[config.mk]
export PLATFORM = asap7
export DESIGN_NAME = tt_um_hoene_led_frame_controller
export DESIGN_NICKNAME = d
export VERILOG_FILES = /design/src/rtl/tt_um_hoene_led_pkg.sv /design/src/rtl/tt_um_hoene_frame_shifter.sv /design/src/rtl/tt_um_hoene_led_frame_controller.sv
export SDC_FILE = /design/constraint.sdc
export NUM_CORES = 1
export LEC_CHECK = 0
export BUFFER_PORTS_ARGS = -buffer_cell BUFx2_ASAP7_75t_R
export CAP_MARGIN = 15
export CELL_PAD_IN_SITES_DETAIL_PLACEMENT = 0
export CELL_PAD_IN_SITES_GLOBAL_PLACEMENT = 1
export CORE_MARGIN = 1
export CORE_UTILIZATION = 51
export CORNER = TC
export CTS_BUF_LIST = BUFx8_ASAP7_75t_R
export CTS_CLUSTER_DIAMETER = 30
export DETAILED_ROUTE_END_ITERATION = 7
export PLACE_DENSITY = 0.89
export SLEW_MARGIN = 15
export SYNTH_ARGS = -nofsm -noshare
export SYNTH_HDL_FRONTEND = slang
export SYNTH_SLANG_ARGS = --single-unit
[constraint.sdc]
# times in ps, capacitances in fF
create_clock -name clk -period 575 [get_ports clk]
set_input_delay 86.25 -clock clk [delete_from_list [all_inputs] [get_ports clk]]
set_output_delay 86.25 -clock clk [all_outputs]
set_load 2 [all_outputs]
[src/rtl/tt_um_hoene_led_pkg.sv]
// Shared types and sizes for the smart-LED frame controller.
package tt_um_hoene_led_pkg;

  typedef enum logic [1:0] {
    IDLE    = 2'd0,
    CAPTURE = 2'd1,
    FORWARD = 2'd2,
    ERROR   = 2'd3
  } led_state_t;

  localparam int FRAME_BITS = 25;
  localparam int PWM_WIDTH  = 8;
  localparam int CNT_WIDTH  = 5;

endpackage

[src/rtl/tt_um_hoene_frame_shifter.sv]
// Capture datapath: MSB-first shift register, running parity and a saturating bit counter.
module tt_um_hoene_frame_shifter
  import tt_um_hoene_led_pkg::*;
#(
  parameter int DATA_BITS = 24
) (
  input  logic                 clk,
  input  logic                 rst,
  input  logic                 clear,
  input  logic                 shift,
  input  logic                 bit_in,
  output logic [CNT_WIDTH-1:0] count,
  output logic [DATA_BITS-1:0] data,
  output logic                 parity_ok
);

  logic parity_acc;

  always_ff @(posedge clk) begin
    if (rst || clear) begin
      count      <= '0;
      data       <= '0;
      parity_acc <= 1'b0;
    end else if (shift) begin
      if (count != {CNT_WIDTH{1'b1}})
        count <= count + 1'b1;
      // Only data bits land in the register; the parity bit is judged, not stored.
      if (count < CNT_WIDTH'(DATA_BITS)) begin
        data       <= {data[DATA_BITS-2:0], bit_in};
        parity_acc <= parity_acc ^ bit_in;
      end
    end
  end

  // Even parity across data plus the incoming parity bit.
  assign parity_ok = ~(parity_acc ^ bit_in);

endmodule

[src/rtl/tt_um_hoene_led_frame_controller.sv]
// Frame controller: captures this LED's RGB frame after sync, then forwards the rest downstream.
module tt_um_hoene_led_frame_controller
  import tt_um_hoene_led_pkg::*;
#(
  parameter int DATA_BITS = 24,
  parameter int PWM_WIDTH = 8
) (
  input  logic                 clk,
  input  logic                 rst,
  input  logic                 in_sync,
  input  logic                 in_clk,
  input  logic                 in_data,
  output logic [PWM_WIDTH-1:0] pwm_r,
  output logic [PWM_WIDTH-1:0] pwm_g,
  output logic [PWM_WIDTH-1:0] pwm_b,
  output logic                 pwm_load,
  output logic                 fwd_clk,
  output logic                 fwd_data,
  output logic                 frame_error,
  output logic [1:0]           state
);

  led_state_t           st;
  logic [CNT_WIDTH-1:0] count;
  logic [DATA_BITS-1:0] data;
  logic                 parity_ok;
  logic                 shift;
  logic                 clear;

  // A strobe coinciding with sync loss is dropped, so shifting requires sync.
  assign shift = (st == CAPTURE) && in_sync && in_clk;
  assign clear = (st == IDLE);

  tt_um_hoene_frame_shifter #(
    .DATA_BITS(DATA_BITS)
  ) u_shifter (
    .clk      (clk),
    .rst      (rst),
    .clear    (clear),
    .shift    (shift),
    .bit_in   (in_data),
    .count    (count),
    .data     (data),
    .parity_ok(parity_ok)
  );

  always_ff @(posedge clk) begin
    if (rst) begin
      st          <= IDLE;
      pwm_r       <= '0;
      pwm_g       <= '0;
      pwm_b       <= '0;
      pwm_load    <= 1'b0;
      fwd_clk     <= 1'b0;
      fwd_data    <= 1'b0;
      frame_error <= 1'b0;
    end else begin
      pwm_load <= 1'b0;
      fwd_clk  <= 1'b0;
      fwd_data <= 1'b0;
      case (st)
        IDLE: begin
          if (in_sync) begin
            st          <= CAPTURE;
            frame_error <= 1'b0;
          end
        end
        CAPTURE: begin
          if (!in_sync) begin
            st <= IDLE;
            if (count != '0)
              frame_error <= 1'b1;
          end else if (in_clk && count == CNT_WIDTH'(DATA_BITS)) begin
            if (parity_ok) begin
              pwm_r    <= data[3*PWM_WIDTH-1:2*PWM_WIDTH];
              pwm_g    <= data[2*PWM_WIDTH-1:PWM_WIDTH];
              pwm_b    <= data[PWM_WIDTH-1:0];
              pwm_load <= 1'b1;
              st       <= FORWARD;
            end else begin
              frame_error <= 1'b1;
              st          <= ERROR;
            end
          end
        end
        FORWARD: begin
          if (!in_sync) begin
            st <= IDLE;
          end else if (in_clk) begin
            fwd_clk  <= 1'b1;
            fwd_data <= in_data;
          end
        end
        ERROR: begin
          if (!in_sync)
            st <= IDLE;
        end
        default: st <= IDLE;
      endcase
    end
  end

  assign state = st;

endmodule

# Word-level counts from Yosys, hierarchy flattened
# Cells that the tools add are included.
# W data, S select, Z words.
dict set report word_totals {
  romBits 0
  in_bits 5
  reg_bits 60
  elab_cells 60
  output_inout_bits 30
  latchBits 0
  n_memories 0
  mem_bits_rw 0
}
dict set report classes {
  shift 0
  addsub 1
  reduce_logical 16
  div 0
  n_eq_ne 10
  multipliers 0
  mux 14
  bitwise_logic 7
  magnitude_cmp 1
}
# operator n
set ops {}
lappend ops {{$ne A3 B2 Y1 const B} 3}
lappend ops {{$mux W1} 8}
lappend ops {{$mux W2} 4}
lappend ops {{$reduce_or A4 Y1} 2}
lappend ops {{$not A1 Y1} 6}
lappend ops {{$pmux W2 S3} 1}
lappend ops {{$add A5 B1 Y5 const B} 1}
lappend ops {{$eq A5 B5 Y1 const B} 1}
lappend ops {{$lt A5 B5 Y1 const B} 1}
lappend ops {{$ne A5 B5 Y1 const B} 1}
lappend ops {{$reduce_and A5 Y1} 1}
lappend ops {{$reduce_bool A5 Y1} 1}
lappend ops {{$eq A2 B2 Y1 const B} 2}
lappend ops {{$ne A2 B2 Y1 const B} 2}
lappend ops {{$reduce_and A2 Y1} 2}
lappend ops {{$reduce_and A4 Y1} 1}
lappend ops {{$logic_and A1 B1 Y1} 3}
lappend ops {{$reduce_and A3 Y1} 1}
lappend ops {{$reduce_or A3 Y1} 1}
lappend ops {{$eq A2 B1 Y1 const B} 1}
lappend ops {{$logic_not A2 Y1} 1}
lappend ops {{$pmux W1 S2} 1}
lappend ops {{$reduce_bool A2 Y1} 1}
lappend ops {{$reduce_or A2 Y1} 1}
lappend ops {{2 further kinds} 2}

# Depth between registers and ports, before layout
# Gate-level depths: netlist of run 1.
dict set report depth {
  ltp_word 5
  depth_mapped 6
  depth_no_buf 4
}

# Hierarchy
# A second synthesis of run 1 with hierarchy kept.
dict set report unflattened {
  hier_cells 280
  area_unflattened_um2 37.485
}
# module instances area_each_um2 cells_each seq_area_each_um2
set by_module_without_submodules {}
lappend by_module_without_submodules {tt_um_hoene_led_frame_controller 1 18.910 143 8.748}
lappend by_module_without_submodules {tt_um_hoene_frame_shifter 1 18.575 137 8.748}

# Worst setup path after synthesis of run 1
# No wires, ideal clock.
dict set report synth_timing {
  path_type {input port to flip-flop}
  startpoint {input port in_data}
  endpoint {register pwm_b[0]}
  setup_ps 6.8
  path_stages 5
  required_time_ps 568.2
  path_slack_ps 303.6
  arrival_time_ps 264.7
  n_path_buf 1
  path_cell_list {XNOR2x1 -> OR5x2 -> BUFx6f -> OR3x1 -> OA211x2}
}
dict set report synth_via {
  elab_chain_len 3
}
# item line_no
set synth_lines {}
lappend synth_lines {{start, declared} tt_um_hoene_led_frame_controller.sv:12} ;# input logic in_data,
lappend synth_lines {{$xor A1 B1 Y1} tt_um_hoene_frame_shifter.sv:36} ;# assign parity_ok = ~(parity_acc ^ bit_in);
lappend synth_lines {{$not A1 Y1 (no line)} --}
lappend synth_lines {{$reduce_and A4 Y1 (no line)} --}
lappend synth_lines {{end signal, assigned} tt_um_hoene_led_frame_controller.sv:77} ;# pwm_b <= data[PWM_WIDTH-1:0];
lappend synth_lines {{end, declared} tt_um_hoene_led_frame_controller.sv:15} ;# output logic [PWM_WIDTH-1:0] pwm_b,
# No other way between the ends.
# A chain may end at the register's enable or synchronous reset.

# Worst setup path after layout of run 1
dict set report layout_timing {
  startpoint {register u_shifter.count[2]}
  endpoint {register pwm_g[3]}
}
dict set report layout_via {
  elab_chain_len 3
}
# item line_no
set layout_lines {}
lappend layout_lines {{start, declared} tt_um_hoene_frame_shifter.sv:12} ;# output logic [CNT_WIDTH-1:0] count,
lappend layout_lines {{start signal, assigned} tt_um_hoene_frame_shifter.sv:26} ;# count <= count + 1'b1;
lappend layout_lines {{$eq A5 B5 Y1} tt_um_hoene_led_frame_controller.sv:73} ;# end else if (in_clk && count == CNT_WIDTH'(DATA_BITS)) begin
lappend layout_lines {{$logic_and A1 B1 Y1} tt_um_hoene_led_frame_controller.sv:73}
lappend layout_lines {{$reduce_and A4 Y1 (no line)} --}
lappend layout_lines {{end signal, assigned} tt_um_hoene_led_frame_controller.sv:76} ;# pwm_g <= data[2*PWM_WIDTH-1:PWM_WIDTH];
lappend layout_lines {{end, declared} tt_um_hoene_led_frame_controller.sv:14} ;# output logic [PWM_WIDTH-1:0] pwm_g,
# No other way between the ends.

==> impl_metrics.py, run 1 <==
metrics = {
    "power_and_ir_drop": {
        "intPower_uw": 194,
        "vdd_drop_max_v": 0.00169,
        "p_leak_nw": 39.7,
        "seqPwrFrac_pct": 51.6,
        "p_clk_share_pct": 45.1,
        "comb_power_share_pct": 3.3,
        "switching_share_pct": 20.4,
        "power_switching_uw": 49.6,
        "p_per_area_nw_per_um2": 5910,
    },
    "cts": {
        "cts.repair.resized": 0,
        "cts_made_buffers": 9,
        "htree_levels": 3,
        "postCtsHoldBufs": 0,
        "cts_setup_buffers": 0,
        "ctsRootBufferMaster": "BUFx8",
        "clk_pin_slew_ps": 13,
        "cts.path.max_buffers": 2,
        "cts_sinks": 60,
        "cts_tree": "done",
        "clock_latency_ps": 51,
    },
    "detailed_routing": {
        "antenna_left": 0,
        "avgViaCountPerCell": 6.36,
        "first_pass_iters": 4,
        "post_drt_wl_per_cell_um": 1.54,
        "totalWireLength_um": 573,
        "first_iter_violations": 61,
        "drc": 0,
        "num_vias": 2366,
    },
    "synthesis": {
        "yosys.area_share.simple_pct": 20.4,
        "synth_ff_type": "DFFHQNx1",
        "synth-seq-area-share_pct": 48.3,
        "synthXorXnorAreaFrac_pct": 0.483,
        "ys_top_cells_by_count": "62 x INVx1, 60 x DFFHQNx1, 52 x OA211x2",
        "ys_seq_elements": 60,
        "netlist_instances": 280,
        "synthMostInstantiatedCell": "INVx1",
        "syn_nets": 285,
        "async_flop_share_pct": 0,
        "ys_warn_count": 1,
        "yosysTopAreaCell": "DFFHQNx1",
        "synth_area_leaders": "DFFHQNx1 48%, OA211x2 17%, INVx1 7.5%",
        "synth_comb_area_leader": "simple AND/OR/NAND/NOR gates",
        "avgSynthCellArea_um2": 0.129,
        "synth_compound_area_share_pct": 19.0,
        "synth.cell_area_um2": 36.2,
        "yosysUniqueCellTypes": 26,
        "synthAdderAreaFrac_pct": 0,
        "synth_top_area_share_pct": 48.3,
    },
    "run": {
        "maxCapViolCount": 0,
    },
    "sta": {
        "period_needed_ps": 292,
        "drv_slew": 0,
        "hold_viol": 0,
        "tightest_slew_ps": 156,
        "clock.fmax_mhz": 3420,
        "tns_ps": 0,
        "setup_viol": 0,
        "fin_skew_ps": 2.15,
        "fin_crit_sh_pct": 50.8,
        "worst_slack_ps": 283,
        "slew_headroom_pct": 51.1,
        "whs_ps": 60.1,
        "rsz0062_at_grt": "no",
    },
    "placement": {
        "gp_congestion": 0.520,
        "post-place-ws_ps": 261,
        "dp_hpwl_um": 366,
        "port_buffers": 34,
        "place_inst": 358,
    },
    "worst_setup_path": {
        "cp_max_fo": 25,
        "r2r_slack_ps": 283,
        "reg2reg_depth": 4,
        "crit_path_start_kind": "flip-flop",
        "worstPathRequired_ps": 614,
        "cp_data_arrival_time_ps": 331,
        "critPathKind": "reg -> reg",
        "end_kind": "flip-flop",
        "cp-startpoint": "u_shifter.count[2]$_SDFFE_PP0P_",
        "reg2reg_to": "pwm_g[3]$_SDFFE_PP0P_",
        "r2r-start": "u_shifter.count[2]$_SDFFE_PP0P_",
    },
    "worst_hold_path": {
        "hp-start": "in_clk",
        "hp-class": "in -> reg",
        "hold-path-cell-count": 2,
        "min_to": "fwd_clk$_SDFF_PP0_",
    },
    "floorplanning": {
        "dieArea_um2": 109,
        "die-width_um": 10.4,
        "io_pins": 35,
        "fp-row-count": 30,
        "initial_utilization_pct": 53.4,
        "core_um2": 67.8,
        "fp.dieH_um": 10.4,
    },
    "grt": {
        "gr-total-overflow": 0,
        "grt_max_degree": 51,
        "grt_pass1_wl_um": 963,
        "first_global_vias": 2222,
        "grt_usage_pct": 6.79,
        "grtUsagem2_pct": 15.3,
        "top_usage_layer": "M2",
        "use_m4_pct": 2.55,
        "use_m3_pct": 12.4,
    },
    "status": {
        "outcome": "finished clean",
    },
    "layout": {
        "finalNonFillerCells": 372,
        "nets": 314,
        "finish.utilization_pct": 60.7,
        "layout-drive-gt1-share_pct": 36.2,
        "area_delta_synth_final_pct": 13.7,
        "antenna_cells": 0,
        "fillers": 357,
    },
}
==> worst max-delay path, stage by stage, from the launching register on <==
cell      delay (ps)
DFFHQNx1          84
AND3x1            40
AND3x1            32
AND5x2            76
OA211x2           42
==> state kept, by name, summed over array words and instances, names as in the netlist <==
register              flops
u_shifter.parity_acc      1
u_shifter.count           5
pwm_g                     8
fwd_data                  1
pwm_b                     8
fwd_clk                   1
frame_error               1
u_shifter.data           24
pwm_r                     8
state                     2
pwm_load                  1
==> kinds of logic (layout without fill, tap and decap cells) <==
family                    after synthesis  count (layout)
buffers and inverters                  80             112
DFF                                    60              60
AOI/OAI and AO/OA                      60              60
xor gates and xnor gates                1               1
and+or+nand+nor                        79              79
==> per-layer routing <==
| layer | routed length (um) | share of wire, % |
|---|---|---|
| M3 | 263 | 46 |
| M6 | 1 | 0.17 |
| M2 | 245 | 43 |
| M7 | 0 | 0 |
| M4 | 41 | 7.2 |
| M5 | 21 | 3.7 |
==> worst max-delay path by stage <==
stage | slack [ps] | to
2_1_floorplan | 304 | pwm_b[0]$_SDFFE_PP0P_
3_3_place_gp | 260 | u_shifter.data[14]$_SDFFE_PP0P_
3_5_place_dp | 261 | u_shifter.count[4]$_SDFFE_PP0P_
4_1_cts | 284 | pwm_g[6]$_SDFFE_PP0P_
5_1_grt | 274 | pwm_r[4]$_SDFFE_PP0P_
6_report | 283 | pwm_g[3]$_SDFFE_PP0P_
==> power by group through the flow <==
stage | clock [mW] | combinational (mW) | sequential, mW
finish | 0.110 | 0.00800 | 0.126
global route | 0.114 | 0.00846 | 0.125
CTS | 0.110 | 0.00797 | 0.126
detailed placement | 0 | 0.00793 | 0.129
global placement | 0 | 0.00792 | 0.129
floorplan | 0 | 0.00683 | 0.129
==> cell type report <==
class,instances,area [um^2],share of cell area [%]
Clock buffer,11,1.92,4.68
Clock inverter,3,0.175,0.425
Inverter,62,2.71,6.59
Multi-Input combinational cell,140,14.4,35.1
Sequential cell,60,17.5,42.5
Tap cell,60,1.75,4.25
Timing Repair Buffer,36,2.65,6.45
==> cells in the final DEF, fill, tap and decap left out, types with 2 or more instances in the layout <==
| master | count |
|---|---|
| AO21x1 | 2 |
| INVx1 | 63 |
| OA211x2 | 52 |
| DFFHQNx1 | 60 |
| BUFx2 | 34 |
| AND4x1 | 2 |
| AND3x1 | 4 |
| OA21x2 | 4 |
| AND2x2 | 4 |
| OR4x1 | 2 |
| OR3x1 | 29 |
| NOR2x1 | 2 |
| BUFx8 | 11 |
| NAND2x1 | 29 |
| BUFx3 | 2 |
==> per-stage QoR <==
stage / total power [mW] / cell area [um^2]
finish: 0.243 / 41.1
global route: 0.248 / 41.1
floorplan: 0.136 / 36.2
global placement: 0.137 / 39.0
detailed placement: 0.137 / 39.0
CTS: 0.244 / 41.1
(Power assumes the default switching activity.)
==> run 2: changes to the inputs <==
--- a/config.mk
+++ b/config.mk
@@ -5,17 +5,18 @@
 export SDC_FILE = /design/constraint.sdc
 export NUM_CORES = 1
 export LEC_CHECK = 0
+export ABC_AREA = 1
 export BUFFER_PORTS_ARGS = -buffer_cell BUFx2_ASAP7_75t_R
 export CAP_MARGIN = 15
 export CELL_PAD_IN_SITES_DETAIL_PLACEMENT = 0
 export CELL_PAD_IN_SITES_GLOBAL_PLACEMENT = 1
 export CORE_MARGIN = 1
-export CORE_UTILIZATION = 51
+export CORE_UTILIZATION = 44
 export CORNER = TC
 export CTS_BUF_LIST = BUFx8_ASAP7_75t_R
 export CTS_CLUSTER_DIAMETER = 30
 export DETAILED_ROUTE_END_ITERATION = 7
-export PLACE_DENSITY = 0.89
+export PLACE_DENSITY = 0.81
 export SLEW_MARGIN = 15
 export SYNTH_ARGS = -nofsm -noshare
 export SYNTH_HDL_FRONTEND = slang
==> constraint.sdc (replaced) <==
# times in ps, capacitances in fF
create_clock -name clk -period 240 [get_ports clk]
set_input_delay 36 -clock clk [delete_from_list [all_inputs] [get_ports clk]]
set_output_delay 36 -clock clk [all_outputs]
set_load 2 [all_outputs]
==> run 2 against run 1 <==
  * Sequential power rose by 140%
  * Wire length increased by 3.7%
  * Critical path type unchanged
  * Critical endpoint is now u_shifter.data[0]$_SDFFE_PP0P_
  * Sequential share of layout area down 6.5 points
  * Register-to-register slack got worse by 280 ps
==> impl_metrics.py, run 2 <==
metrics = {
    "layout": {
        "multiInputGateArea_um2": 18.3,
        "nets": 364,
        "regMostFlops": "u_shifter.data",
        "antenna_cells": 0,
        "finalNonFillerCells": 432,
        "final_common_cell": "DFFHQNx1",
        "area_delta_synth_final_pct": 18.3,
        "final_cell_mix": "60 x DFFHQNx1, 57 x AOI21x1, 56 x INVx1, 52 x OA21x2, 34 x BUFx2",
        "largest_register_ffs": 24,
        "fillers": 487,
        "layout-drive-gt1-share_pct": 41.7,
        "area.sequential_um2": 17.5,
    },
    "floorplanning": {
        "die-width_um": 11.7,
        "core_um2": 90.8,
        "io_pins": 35,
        "dieArea_um2": 136,
        "initial_utilization_pct": 45.2,
        "fp-row-count": 35,
        "fp.dieH_um": 11.7,
    },
    "sta": {
        "tns_ps": 0,
        "worst_slack_ps": 7.61,
        "setup_viol": 0,
        "fin_crit_sh_pct": 96.8,
        "hold_viol": 0,
        "slew_headroom_pct": 63.0,
        "tightest_slew_ps": 118,
        "period_needed_ps": 232,
        "drv_slew": 0,
        "rsz0062_at_grt": "no",
        "clock.fmax_mhz": 4300,
        "fin_skew_ps": 2.91,
    },
    "cts": {
        "ctsRootBufferMaster": "BUFx8",
        "cts.path.max_buffers": 2,
        "cts_tree": "done",
        "clock_latency_ps": 51,
        "cts_made_buffers": 9,
        "clk_pin_slew_ps": 14,
        "postCtsHoldBufs": 0,
        "htree_levels": 3,
        "cts_sinks": 60,
    },
    "synthesis": {
        "async_flop_share_pct": 0,
        "ys_top_cells_by_count": "60 x DFFHQNx1, 57 x AOI21x1, 57 x INVx1",
        "synth.cell_area_um2": 41.1,
        "synth_area_leaders": "DFFHQNx1 43%, AOI21x1 16%, OA21x2 13%",
        "yosysTopAreaCell": "DFFHQNx1",
        "netlist_instances": 303,
        "synth_top_area_share_pct": 42.6,
        "synth-seq-area-share_pct": 42.6,
        "ys_seq_elements": 60,
        "avgSynthCellArea_um2": 0.136,
        "yosysUniqueCellTypes": 30,
        "ys_warn_count": 1,
        "synth_ff_type": "DFFHQNx1",
        "synthMostInstantiatedCell": "DFFHQNx1",
        "syn_nets": 308,
    },
    "worst_setup_path": {
        "crit_chain": "INVx8 > NOR3x2 > NAND2x2 > NOR2x2 > BUFx6f > AND2x4 > OA21x2",
        "cp_max_fo": 20,
        "cp_data_arrival_time_ps": 279,
        "max_stage_delay_ps": 72,
        "reg2reg_depth": 7,
        "worstSetupEndpoint": "u_shifter.data[0]$_SDFFE_PP0P_",
        "r2r_slack_ps": 8,
        "critPathKind": "reg -> reg",
        "reg2reg_to": "u_shifter.data[0]$_SDFFE_PP0P_",
        "critPathBufInv": 2,
        "cp.depth": 7,
        "cpMaxStageDelayCell": "DFFHQNx1",
        "crit_path_start_kind": "flip-flop",
        "cp_top_family": "simple AND/OR/NAND/NOR gates",
        "cp-startpoint": "state[1]$_SDFFE_PP0P_",
        "end_kind": "flip-flop",
        "worstPathRequired_ps": 287,
        "r2r-start": "state[1]$_SDFFE_PP0P_",
    },
    "detailed_routing": {
        "post_drt_wl_per_cell_um": 1.38,
        "m2_length_um": 272,
        "first_pass_iters": 3,
        "totalWireLength_um": 594,
        "antenna_left": 0,
        "wl_m3_um": 264,
        "avgViaCountPerCell": 5.69,
        "first_iter_violations": 67,
        "routed-wl-m4_um": 33,
        "drc": 0,
        "num_vias": 2459,
    },
    "power_and_ir_drop": {
        "switching_share_pct": 21.0,
        "p_per_area_nw_per_um2": 13100,
        "vdd_drop_max_v": 0.00399,
        "p_clk_share_pct": 45.4,
        "comb_power_share_pct": 7.0,
        "p_leak_nw": 48.6,
        "power_switching_uw": 133,
        "seqPwrFrac_pct": 47.6,
        "total_power_uw": 636,
        "intPower_uw": 502,
    },
    "placement": {
        "place_inst": 418,
        "gp_congestion": 0.520,
        "port_buffers": 34,
        "post-place-ws_ps": 2.67,
        "dp_hpwl_um": 454,
    },
    "grt": {
        "first_global_vias": 2334,
        "gr-total-overflow": 0,
        "grt_pass1_wl_mm": 1.02,
        "grt_usage_pct": 5.75,
        "grt_max_degree": 27,
    },
    "worst_hold_path": {
        "hp-class": "in -> reg",
    },
    "status": {
        "outcome": "finished clean",
    },
    "run": {
        "maxCapViolCount": 0,
    },
}
-- run 2: cell count changes after synthesis, sizes merged, moves of 4 or more --
| cell | change |
|---|---|
| OAI21 | +4 |
| NAND2 | -19 |
| OA21 | +48 |
| AOI21 | +56 |
| NOR2 | +11 |
| XOR2 | +4 |
| OA211 | -52 |
| OR3 | -29 |
-- run 2: kinds of logic after synthesis --
logic type | after synthesis | synth area share (%)
compound gates | 119 | 31.6
xor+xnor | 5 | 1.99
buf+inv | 80 | 12.8
flops | 60 | 42.6
simple gates | 39 | 11.1
-- run 2: how the worst min path moves through the flow --
stage / startpoint / endpoint / cells after the start
final: in_data / fwd_data$_SDFF_PP0_ / 2
after global routing: in_data / fwd_data$_SDFF_PP0_ / 2
after CTS: in_data / fwd_data$_SDFF_PP0_ / 2
after detailed placement: frame_error$_SDFFE_PP0P_ / frame_error$_SDFFE_PP0P_ / 3
after global placement: frame_error$_SDFFE_PP0P_ / frame_error$_SDFFE_PP0P_ / 3
after floorplan: in_clk / fwd_clk$_SDFF_PP0_ / 1
-- run 2: area by class of cell --
| type | instances | share of cell area [%] |
|---|---|---|
| Clock buffer | 13 | 4.68 |
| Clock inverter | 1 | 0.150 |
| Inverter | 61 | 5.88 |
| Multi-Input combinational cell | 163 | 37.7 |
| Sequential cell | 60 | 36.0 |
| Tap cell | 70 | 4.20 |
| Timing Repair Buffer | 64 | 11.4 |
-- run 2: timing repair --
item,in CTS,in global routing
gates resized for setup,0,2
setup buffers,0,0
setup endpoints to repair,0,3
-- run 2: through the flow --
| stage | utilization, % | hold WS, ps | instance area (um^2) |
|---|---|---|---|
| 6_report | 53.5 | 14.7 | 48.6 |
| 5_1_grt | 53.5 | 13.9 | 48.6 |
| 4_1_cts | 53.5 | 14.6 | 48.6 |
| 3_5_place_dp | 50.9 | 63.8 | 46.2 |
| 3_3_place_gp | 50.9 | 63.6 | 46.2 |
| 2_1_floorplan | - | 41.1 | 41.1 |
-- run 2: per-layer routing --
metal,part of all wire (%),GRT usage [%],up-vias
M1,-,-,1070
M2,46,13.7,1288
M3,44,10.2,72
M4,5.6,1.95,29
M5,3.7,2.45,0
M6,0,0,0
M7,0,0,-
-- run 2: power by group through the flow --
stage	Combinational, mW	Sequential [mW]	Clock [mW]
final	0.0446	0.302	0.289
after global routing	0.0472	0.302	0.302
after CTS	0.0450	0.303	0.291
after detailed placement	0.0449	0.311	0
after global placement	0.0445	0.311	0
after floorplan	0.0383	0.311	0
-- run 2: worst register-to-register path, delay by kind of cell, from the launching register on --
kind	cells	stage delay, ps
flip-flops	1	72
AND/OR/NAND/NOR	4	87
AO/OA/AOI/OAI	1	22
buffers and inverters	2	48
==> run 3: changes to the inputs <==
--- a/config.mk
+++ b/config.mk
@@ -17,6 +17,7 @@
 export CTS_CLUSTER_DIAMETER = 30
 export DETAILED_ROUTE_END_ITERATION = 7
 export PLACE_DENSITY = 0.81
+export SETUP_SLACK_MARGIN = 30.0
 export SLEW_MARGIN = 15
 export SYNTH_ARGS = -nofsm -noshare
 export SYNTH_HDL_FRONTEND = slang
==> run 3 against run 2 <==
  * Register-to-register slack is essentially flat
  * Fmax grew 0.33%
  * Final cell count grew 1.2%
  * Sequential power is essentially flat
  * Combinational power grew 5.6%
  * Cell area grew 1.6%
  * Critical path type unchanged
  * Die area is the same
==> impl_metrics.py, run 3 (synthesized netlist as in run 2, its figures left out) <==
metrics = {
    "detailed_routing": {
        "antenna_left": 0,
        "drc": 0,
        "avgViaCountPerCell": 5.73,
        "num_vias": 2506,
        "first_pass_iters": 2,
        "post_drt_wl_per_cell_um": 1.37,
        "first_iter_violations": 30,
        "totalWireLength_um": 600,
    },
    "run": {
        "maxCapViolCount": 0,
    },
    "grt": {
        "grt_max_degree": 27,
        "grt_usage_pct": 6.01,
        "first_global_vias": 2413,
        "grt_pass1_wl_mm": 1.06,
        "gr-total-overflow": 0,
    },
    "worst_setup_path": {
        "crit_chain": "INVx8 > NOR3x2 > NAND2x2 > NOR2x2 > BUFx6f > AOI21x1 > OA21x2",
        "reg2reg_to": "u_shifter.data[19]$_SDFFE_PP0P_",
        "critPathKind": "reg -> reg",
        "cp_max_fo": 16,
        "max_stage_delay_ps": 74,
        "end_kind": "flip-flop",
        "worstSetupEndpoint": "u_shifter.data[19]$_SDFFE_PP0P_",
        "crit_path_start_kind": "flip-flop",
        "cp_data_arrival_time_ps": 271,
        "reg2reg_depth": 7,
        "cp-startpoint": "state[1]$_SDFFE_PP0P_",
        "cpMaxStageDelayCell": "DFFHQNx2",
        "r2r-start": "state[1]$_SDFFE_PP0P_",
        "worstPathRequired_ps": 280,
        "r2r_slack_ps": 8,
    },
    "placement": {
        "dp_hpwl_um": 438,
        "placed_cell_area_um2": 46.5,
        "gp_congestion": 0.532,
        "port_buffers": 34,
        "post-place-ws_ps": 2.38,
    },
    "cts": {
        "cts_sinks": 60,
        "ctsRootBufferMaster": "BUFx8",
        "cts.path.max_buffers": 2,
        "clock_latency_ps": 52,
        "cts_made_buffers": 9,
        "htree_levels": 3,
        "cts_tree": "done",
        "clk_pin_slew_ps": 14,
        "postCtsHoldBufs": 0,
    },
    "layout": {
        "multiInputGateArea_um2": 18.6,
        "largest_register_ffs": 24,
        "final_common_cell": "DFFHQNx1",
        "area_delta_synth_final_pct": 20.3,
        "final_cell_mix": "58 x DFFHQNx1, 57 x INVx1, 57 x AOI21x1, 52 x OA21x2, 34 x BUFx2",
        "fillers": 494,
        "design_area_um2": 49.4,
        "antenna_cells": 0,
        "area.sequential_um2": 17.5,
        "layout-drive-gt1-share_pct": 43.3,
        "regMostFlops": "u_shifter.data",
        "nets": 368,
    },
    "sta": {
        "slew_headroom_pct": 62.0,
        "fin_skew_ps": 2.81,
        "fin_crit_sh_pct": 96.5,
        "worst_slack_ps": 8.38,
        "period_needed_ps": 232,
        "tightest_slew_ps": 122,
        "setup_viol": 0,
        "clock.fmax_mhz": 4320,
        "tns_ps": 0,
        "rsz0062_at_grt": "yes",
        "hold_viol": 0,
        "drv_slew": 0,
    },
    "power_and_ir_drop": {
        "intPower_uw": 468,
        "p_leak_nw": 50.6,
        "total_power_uw": 609,
        "vdd_drop_max_v": 0.00346,
        "p_clk_share_pct": 42.7,
        "p_per_area_nw_per_um2": 12300,
        "switching_share_pct": 23.1,
        "seqPwrFrac_pct": 49.6,
        "power_switching_uw": 141,
        "comb_power_share_pct": 7.7,
    },
    "floorplanning": {
        "initial_utilization_pct": 45.2,
        "fp-row-count": 35,
        "die-width_um": 11.7,
        "fp.dieH_um": 11.7,
        "io_pins": 35,
        "core_um2": 90.8,
        "dieArea_um2": 136,
    },
    "worst_hold_path": {
        "hp-class": "in -> reg",
    },
    "status": {
        "outcome": "finished clean",
    },
}
run 3: changes by cell type in the layout (fill, tap and decap cells not counted), sizes merged:
cell  before  now
BUF       77   78
INV       62   66
run 3: cell type report:
class,instances,share of cell area [%]
Timing Repair Buffer,68,12.8
Tap cell,70,4.13
Clock inverter,5,0.708
Inverter,61,5.78
Sequential cell,60,35.5
Multi-Input combinational cell,163,37.6
Clock buffer,10,3.54
run 3: what timing repair did:
item	in CTS	in global routing
setup buffers	5	0
pin swaps	0	2
gates cloned	1	0
gates resized for setup	8	0
setup endpoints to repair	58	59
run 3: power by group through the flow:
stage | clock (mW) | sequential (mW) | combinational, mW
6_report | 0.260 | 0.302 | 0.0471
4_1_cts | 0.264 | 0.302 | 0.0474
3_3_place_gp | 0 | 0.311 | 0.0452
3_5_place_dp | 0 | 0.311 | 0.0454
5_1_grt | 0.276 | 0.302 | 0.0500
2_1_floorplan | 0 | 0.311 | 0.0385
run 3: critical path: cells and delay by family, from the launching register on:
kind,cells,cell delay (ps)
flops,1,74
simple gates,3,62
buf+inv,2,43
compound gates,2,37
run 3: worst min path at each step:
| stage | startpoint | endpoint | slack (ps) | depth (start not counted) |
|---|---|---|---|---|
| 6_report | in_data | fwd_data$_SDFF_PP0_ | 13 | 2 |
| 5_1_grt | in_data | fwd_data$_SDFF_PP0_ | 12 | 2 |
| 4_1_cts | in_data | fwd_data$_SDFF_PP0_ | 13 | 2 |
| 3_5_place_dp | frame_error$_SDFFE_PP0P_ | frame_error$_SDFFE_PP0P_ | 64 | 3 |
| 3_3_place_gp | frame_error$_SDFFE_PP0P_ | frame_error$_SDFFE_PP0P_ | 63 | 3 |
| 2_1_floorplan | in_clk | fwd_clk$_SDFF_PP0_ | 41 | 1 |
run 3: per-layer routing:
metal	up-vias	track usage [%]	wire length (um)
M5	0	2.02	17
M7	-	0	0
M2	1311	14.2	265
M4	29	2.75	41
M6	0	0	0
M1	1079	-	-
M3	87	10.6	275
run 3: metrics by stage:
stage	utilization, %	std cells	hold WS, ps
floorplan	-	303	41.1
global placement	51.2	416	62.9
detailed placement	51.2	416	64.1
CTS	54.4	437	12.9
global route	54.4	437	12.1
finish	54.4	437	13.5
